`src/rtl/rename_regfile.sv`:
```
// Rename-aware architectural register file.
// Holds 32 entries of {value, busy, producer tag}. Each cycle it can take up to NCMT
// commits and one rename request. The request looks up two source operands and the
// answer is registered, so it appears one cycle later. The lookup uses the state as
// it was before this cycle's rename. A same-cycle commit whose tag matches is
// forwarded to the lookup.
module rename_regfile #(
    parameter int XLEN  = 32,
    parameter int TAG_W = 4,
    parameter int NCMT  = 2
) (
    input  logic                  clk,
    input  logic                  rst,
    input  logic                  rdy,
    input  logic [NCMT-1:0]       cmt_valid,
    input  logic [NCMT*5-1:0]     cmt_rd,
    input  logic [NCMT*TAG_W-1:0] cmt_tag,
    input  logic [NCMT*XLEN-1:0]  cmt_data,
    input  logic                  flush,
    input  logic                  req_valid,
    input  logic [TAG_W-1:0]      req_id,
    input  logic                  req_rd_en,
    input  logic [4:0]            req_rd,
    input  logic [1:0]            req_src_en,
    input  logic [9:0]            req_src,
    output logic                  rsp_valid,
    output logic [TAG_W-1:0]      rsp_id,
    output logic [1:0]            rsp_busy,
    output logic [2*TAG_W-1:0]    rsp_tag,
    output logic [2*XLEN-1:0]     rsp_data
);
    localparam int NREG = 32;

    logic [XLEN-1:0]  value_reg [NREG];
    logic [NREG-1:0]  busy_reg;
    logic [TAG_W-1:0] tag_reg   [NREG];

    // Commit ports unpacked into arrays for readability.
    logic [4:0]       cmt_rd_a   [NCMT];
    logic [TAG_W-1:0] cmt_tag_a  [NCMT];
    logic [XLEN-1:0]  cmt_data_a [NCMT];

    for (genvar gi = 0; gi < NCMT; gi++) begin : g_cmt_unpack
        assign cmt_rd_a[gi]   = cmt_rd[gi*5 +: 5];
        assign cmt_tag_a[gi]  = cmt_tag[gi*TAG_W +: TAG_W];
        assign cmt_data_a[gi] = cmt_data[gi*XLEN +: XLEN];
    end

    // A flush suppresses the request. A request that renames x0 changes no state.
    logic req_fire;
    logic rename_fire;
    assign req_fire    = req_valid & ~flush;
    assign rename_fire = req_fire & req_rd_en & (req_rd != 5'd0);

    // Per-source lookup with commit forwarding. Results are registered below.
    logic [1:0]         src_busy_next;
    logic [2*TAG_W-1:0] src_tag_next;
    logic [2*XLEN-1:0]  src_data_next;

    for (genvar gi = 0; gi < 2; gi++) begin : g_src
        logic [4:0]       idx;
        logic             hit;
        logic [XLEN-1:0]  hit_data;
        logic             busy_s;
        logic [TAG_W-1:0] tag_s;
        logic [XLEN-1:0]  data_s;

        assign idx = req_src[gi*5 +: 5];

        // Resolve the source. When several ports match, the later port wins because
        // the loop visits it last.
        always_comb begin
            hit      = 1'b0;
            hit_data = '0;
            busy_s   = 1'b0;
            tag_s    = '0;
            data_s   = '0;
            for (int p = 0; p < NCMT; p++) begin
                if (cmt_valid[p] && (cmt_rd_a[p] == idx) &&
                    (cmt_tag_a[p] == tag_reg[idx]) && busy_reg[idx]) begin
                    hit      = 1'b1;
                    hit_data = cmt_data_a[p];
                end
            end
            if (req_src_en[gi] && (idx != 5'd0)) begin
                if (hit) begin
                    data_s = hit_data;
                end else if (busy_reg[idx]) begin
                    busy_s = 1'b1;
                    tag_s  = tag_reg[idx];
                end else begin
                    data_s = value_reg[idx];
                end
            end
        end

        assign src_busy_next[gi]                = busy_s;
        assign src_tag_next[gi*TAG_W +: TAG_W]  = tag_s;
        assign src_data_next[gi*XLEN +: XLEN]   = data_s;
    end

    // Per-register commit effects. The value comes from the highest matching port.
    // Busy clears if any matching port carries the current producer tag.
    logic [NREG-1:0] val_wr_next;
    logic [XLEN-1:0] val_din_next [NREG];
    logic [NREG-1:0] clr_next;

    // Decode the commit ports into per-register write and clear requests. x0 never
    // takes a write.
    always_comb begin
        val_wr_next = '0;
        clr_next    = '0;
        for (int r = 0; r < NREG; r++) begin
            val_din_next[r] = '0;
        end
        for (int r = 1; r < NREG; r++) begin
            for (int p = 0; p < NCMT; p++) begin
                if (cmt_valid[p] && (cmt_rd_a[p] == 5'(r))) begin
                    val_wr_next[r]  = 1'b1;
                    val_din_next[r] = cmt_data_a[p];
                    if (cmt_tag_a[p] == tag_reg[r]) begin
                        clr_next[r] = 1'b1;
                    end
                end
            end
        end
    end

    // State update. Reset takes priority over rdy. A flush clears every busy bit and
    // still lets commit values land. A rename takes priority over a same-cycle clear.
    always_ff @(posedge clk) begin
        if (rst) begin
            for (int r = 0; r < NREG; r++) begin
                value_reg[r] <= '0;
                tag_reg[r]   <= '0;
            end
            busy_reg  <= '0;
            rsp_valid <= 1'b0;
            rsp_id    <= '0;
            rsp_busy  <= '0;
            rsp_tag   <= '0;
            rsp_data  <= '0;
        end else if (rdy) begin
            for (int r = 1; r < NREG; r++) begin
                if (val_wr_next[r]) begin
                    value_reg[r] <= val_din_next[r];
                end
                if (flush) begin
                    busy_reg[r] <= 1'b0;
                end else if (rename_fire && (req_rd == 5'(r))) begin
                    busy_reg[r] <= 1'b1;
                    tag_reg[r]  <= req_id;
                end else if (clr_next[r]) begin
                    busy_reg[r] <= 1'b0;
                end
            end
            rsp_valid <= req_fire;
            if (req_fire) begin
                rsp_id   <= req_id;
                rsp_busy <= src_busy_next;
                rsp_tag  <= src_tag_next;
                rsp_data <= src_data_next;
            end
        end
    end
endmodule

```
`config.mk`:
```
export PLATFORM = ihp-sg13g2
export DESIGN_NAME = rename_regfile
export DESIGN_NICKNAME = d
export VERILOG_FILES = /design/src/rtl/rename_regfile.sv
export SDC_FILE = /design/constraint.sdc
export NUM_CORES = 2
export LEC_CHECK = 0
export ABC_AREA = 1
export BUFFER_PORTS_ARGS = -buffer_cell sg13g2_buf_2
export CAP_MARGIN = 10
export CORE_MARGIN = 20
export CORE_UTILIZATION = 30
export CTS_CLUSTER_SIZE = 8
export DETAILED_ROUTE_END_ITERATION = 8
export PLACE_DENSITY = 0.42
export SYNTH_ARGS = -nofsm -noshare
export SYNTH_HDL_FRONTEND = slang
export SYNTH_SLANG_ARGS = --single-unit
```
`constraint.sdc`:
```
create_clock -name clk -period 2.5 [get_ports clk]
set_input_delay 0.5 -clock clk [delete_from_list [all_inputs] [get_ports clk]]
set_output_delay 0.5 -clock clk [all_outputs]
set_load 0.02 [all_outputs]
```
Yosys cells after proc, flatten, opt, wreduce, memory -nomap -nowiden
Memory sizes are Yosys's and may differ from the RTL's.
Index checks and enable logic that the tools add are counted.
- muxes and demuxes: 714
- order comparisons: 2
- equality and inequality tests: 163
- reduce and logical (&&, ||, !) cells: 173
- bitwise logic cells: 66
- operators by type and width (operator ; number):
    two-way mux 32 bit ; 103
    two-way mux 1 bit ; 572
    equality test 4 bit ; 66
    equality test 5 bit (second input constant) ; 48
    two-way mux 4 bit ; 37
    equality test 5 x 4 -> 1 bit (second input constant) ; 24
    logical AND 1 bit ; 107
    nonzero test 3 bit ; 31
    AND reduction 2 bit ; 32
    bitwise OR 1 bit ; 62
    equality test 5 x 3 -> 1 bit (second input constant) ; 12
    equality test 5 x 2 -> 1 bit (second input constant) ; 6
    equality test 5 bit ; 4
    equality test 5 x 1 -> 1 bit (second input constant) ; 3
    nonzero test 5 bit ; 3
    < comparator 5 x 6 -> 1 bit (second input constant) ; 2
    binary-select mux 1 bit (select 5 bit) ; 2
    bitwise AND 1 bit ; 3
    NOT 1 bit ; 1
- input port bits: 111
- flip-flop bits (word level): 110
- RAM bits: 1152
- output and inout port bits: 79
- word-level logic and storage cells: 1156
- memories kept: 2
- memories (memory ; words ; bits a word ; rd ports ; clocked after Yosys merged registers in ; wr ports ; line ; source):
    value_reg ; 32 ; 32 ; 2 ; 0 ; 32 ; 34 ; logic [XLEN-1:0] value_reg [NREG];
    tag_reg ; 32 ; 4 ; 33 ; 0 ; 32 ; 36 ; logic [TAG_W-1:0] tag_reg [NREG];

Longest topological paths before layout
- word-level depth: 11
- depth in mapped cells: 24
- depth with buffers taken out: 19

Worst setup path after synthesis
OpenSTA, ideal clock, no wires.
- kind: input port to flip-flop
- from: in req_src[1]
- to: reg rsp_data[2]
- data arrival time: 1.911 ns
- slack: 0.461 ns
- library setup time: 0.128 ns
- stages on the path: 22
- buffers on the path: 7
- data required time: 2.372 ns
- path through: buf_8 buf_16 nor2_2 buf_8 buf_16 a21oi_2 nand2_1 nand2_1 nand2_2 nand2_2 nor2_2 buf_8 nand2_2 nor2_2 nand3_1 nor2_2 buf_8 buf_16 nand3_1 nand2_2 nand2_2 a21oi_2
- longest elaborated chain between the ends: 8
- elaborated cells between the ends (all ways): 23
- classes of those cells: eq/ne: 4; mux: 9; reduce/logical: 8; memory: 2
- ends and longest elaborated chain (element ; line ; source):
    start, declared ; 25 ; input logic [9:0] req_src,
    memory (32 x 4 bit) / equality test 5 bit (equally long branches) ; -- ;
    equality test 4 bit / logical AND 1 bit (equally long branches) ; 80, 79 ;
    logical AND 1 bit ; 79 ; if (cmt_valid[p] && (cmt_rd_a[p] == idx) &&
    logical AND 1 bit ; 80 ; (cmt_tag_a[p] == tag_reg[idx]) && busy_reg[idx]) begin
    two-way mux 32 bit / two-way mux 1 bit (equally long branches) (2 in series) ; 79 ;
    two-way mux 32 bit ; 86 ; if (hit) begin
    two-way mux 32 bit (*) ; 85 ; if (req_src_en[gi] && (idx != 5'd0)) begin
    end signal, assigned ; 162 ; rsp_data <= src_data_next;
    end, declared ; 30 ; output logic [2*XLEN-1:0] rsp_data
Mark *: on every way between the ends. The rest lies on a longest branch, timed or not. The select of a mux whose other input is x is not followed.
A chain may end at the register's enable or synchronous reset.

Worst setup path in the final report
- from: in req_src[0]
- to: reg rsp_data[2]
The elaborated chain is that of the path after synthesis.

==> flow_summary.json <==
{
  "outcome": "complete, but fails checks",
  "violations": "fanout limit, setup timing",
  "die_area_um2": 590000,
  "avgRoutedWirePerCell_um": 44.6,
  "vias": 99852,
  "worstPathRequired_ps": 2810,
  "finalPower_uw": 52000,
  "final.setup.tns_ps": -62.4,
  "dr.first_iter.drc_count": 9440,
  "die_w_um": 768,
  "worstMarginPinSlew_ps": 854,
  "drv_cap": 0,
  "metal4_length_mm": 58.5,
  "grt_usage": 0.140,
  "dr_wl_metal3_mm": 294,
  "synth_top_cell_by_area": "dfrbpq_1",
  "clkSinkCount": 1226,
  "clk_latency_ps": 440,
  "fin_ws_ps": -62.4,
  "min_path_type": "reg -> reg",
  "antenna_left": 0,
  "vdd.ir_drop.worst_mv": 11.6,
  "rr_worst_depth": 21,
  "critical_path.startpoint_type": "input pin",
  "port_buffers": 189,
  "synthMostInstantiatedCell": "nand2_1",
  "ios": 190,
  "swShare": 0.219,
  "crit_path_end_kind": "flop",
  "path_class": "in -> reg",
  "fanout_violations": 2,
  "r2r_end": "rsp_data[37]$_SDFFE_PP0P_",
  "crit_fanout": 8,
  "cp_slowest_cell": "nor3_1",
  "vias_per_cell": 6.66,
  "yosysTopAreaCellShare": 0.378,
  "power_switching_uw": 11400,
  "slew_headroom": 0.660,
  "hold_viol_final": 0,
  "largest_reg_flops": 992,
  "rsz0062_at_grt": "false",
  "cts.clk_slew.worst_paths_ps": 30,
  "wirelength_metal2_mm": 314,
  "die-height_um": 768,
  "firstDrtPassIters": 5,
  "rrSetupSlack_ps": 210,
  "seq_area_frac_synth": 0.378,
  "cts_root_buffer": "buf_16",
  "crit_chain": "buf_2 > buf_4 > buf_1 > buf_8 > buf_2 > buf_1 > a21oi_1 > o21ai_1 > a21oi_1 > nor3_1 > buf_8 > nor4_1 > nand2_1 > nor2b_1 > nand2_2 > nand2_2 > a21oi_2",
  "core_um2": 525000,
  "row_count": 191,
  "ys_types": 38,
  "cts_tree": "built",
  "cts_hold_buf": 0,
  "leakage_uw": 21.8,
  "crit_start": "req_src[0]",
  "synth_top_flop_cell": "dfrbpq_1",
  "sequentialPowerShare": 0.518,
  "dp.final_hpwl_mm": 564,
  "setup_viol": 1,
  "ys_ff_latch": 1226,
  "max_stage_delay_ps": 520,
  "drive_gt1_frac": 0.116,
  "hold_ws_ps": 286,
  "p_int_uw": 40600,
  "grt-ovfl-total": 0,
  "p_comb_frac": 0.121,
  "nets": 15086,
  "post-place-ws_ps": -495,
  "syn_area_um2": 159000,
  "finClkSkew_ps": 19.2,
  "finalCoreUtilization": 0.359,
  "cts_buffer_depth": 4,
  "grt_max_degree": 9,
  "antenna_found_initial": 24,
  "finalWeightedCongestion": 0.565,
  "p_clk_frac": 0.361,
  "synth_area_leaders": "dfrbpq_1 (38%), o21ai_1 (15%), nand2_1 (13%)",
  "nWellTaps": 0,
  "synthTopCellsByCount": "nand2_1 (2,882), o21ai_1 (2,692), dfrbpq_1 (1,226), a21oi_1 (999), buf_1 (662)",
  "yosys_warnings": 1,
  "final.period_utilization": 1.02,
  "synthCells": 12285,
  "setup.worst_path.end": "rsp_data[2]$_SDFFE_PP0P_",
  "crit_arrival_ps": 2870,
  "routed_wl_mm": 669,
  "period_minus_slack_ps": 2560,
  "start_util": 0.303,
  "drc": 0,
  "r2r_start": "tag_reg[27][2]$_DFFE_PP_",
  "maxSlewViolCount": 0,
  "htreeDepth": 5,
  "syn_area_per_cell_um2": 12.9,
  "first_global_vias": 92549,
  "max_freq_ghz": 0.390,
  "cts_buffers": 195,
  "area_growth_pct": 18.8,
  "grt_pass1_wl_mm": 892,
  "powerDensity_nw_per_um2": 276
}
[routing by layer]
layer | part of all wire | GRT usage | up-vias
Metal5 | 0.0044 | 0.00107 | -
Metal3 | 0.44 | 0.225 | 5412
Metal4 | 0.087 | 0.0144 | 158
Metal2 | 0.47 | 0.332 | 48209
Metal1 | - | - | 46073
[worst max-delay path: cells and delay by family]
kind,cells,cell delay [ps]
buffers and inverters,7,1080
and+or+nand+nor,6,980
AOI/OAI and AO/OA,4,290
[how the worst min path moves through the flow]
stage	start	end	cells past startpoint
3_3_place_gp	value_reg[6][0]$_SDFFCE_PN0P_	value_reg[6][0]$_SDFFCE_PN0P_	2
4_1_cts	cmt_data[27]	rsp_data[59]$_SDFFE_PP0P_	5
2_1_floorplan	value_reg[22][2]$_SDFFCE_PP0P_	value_reg[22][2]$_SDFFCE_PP0P_	2
5_1_grt	cmt_data[27]	rsp_data[59]$_SDFFE_PP0P_	5
6_report	value_reg[19][2]$_SDFFCE_PP0P_	value_reg[19][2]$_SDFFCE_PP0P_	2
3_5_place_dp	value_reg[15][6]$_SDFFCE_PN0P_	value_reg[15][6]$_SDFFCE_PN0P_	2
[cells by family (layout without fill, tap and decap cells)]
family                 Yosys count  count (layout)  synth area share
AND/OR/NAND/NOR               4522            4522             0.226
XOR/XNOR                       256             256            0.0234
flip-flops                    1226            1226             0.378
AO/OA/AOI/OAI                 4146            4146             0.246
multiplexers                     8               8          0.000913
buffers and inverters         2126            3597             0.126
other                            1            1233         0.0000457
[area by class of cell]
class	count	area (um2)
Clock buffer	202	9160
Timing Repair Buffer	2706	27900
Sequential cell	1226	60100
Inverter	688	3840
Antenna cell	7	38.1
Clock inverter	1	5.44
Tie cell	1226	8900
Fill cell	35176	337000
Multi-Input combinational cell	8932	78900
[cell usage in the layout (no fill, tap or decap), drive strengths merged]
| cell | instances |
|---|---|
| and3 | 7 |
| or3 | 1 |
| nand4 | 123 |
| xnor2 | 134 |
| o21ai | 2692 |
| nor2b | 90 |
| nor4 | 10 |
| nand2 | 3030 |
| tiehi | 1226 |
| nand3 | 578 |
| nand3b | 34 |
| xor2 | 122 |
| and2 | 15 |
| antennanp | 7 |
| nor3 | 66 |
| a221oi | 88 |
| nor2 | 478 |
| inv | 689 |
| a22oi | 245 |
| a21oi | 1072 |
| or2 | 2 |
| mux2 | 8 |
| dfrbpq | 1226 |
| nand2b | 88 |
| buf | 2908 |
| a21o | 49 |
[metrics by stage]
stage                     cells  area, um2
after floorplan           13510     168000
after global placement    14775     180000
after detailed placement  14776     180000
after CTS                 14979     189000
after global routing      14981     189000
final                     14988     189000
[power by group through the flow]
stage	Clock [uW]	Combinational, uW	Sequential (uW)
detailed placement	0	6180	27200
global placement	0	6170	27200
finish	18800	6310	27000
global route	19500	6790	27000
floorplan	0	3330	27100
CTS	18700	6200	27000
[what timing repair did]
action	CTS	global route
setup buffers	0	2
setup endpoints to repair	0	8
resized for setup	0	3
hold endpoints to repair	0	0
(Power assumes the default switching activity.)
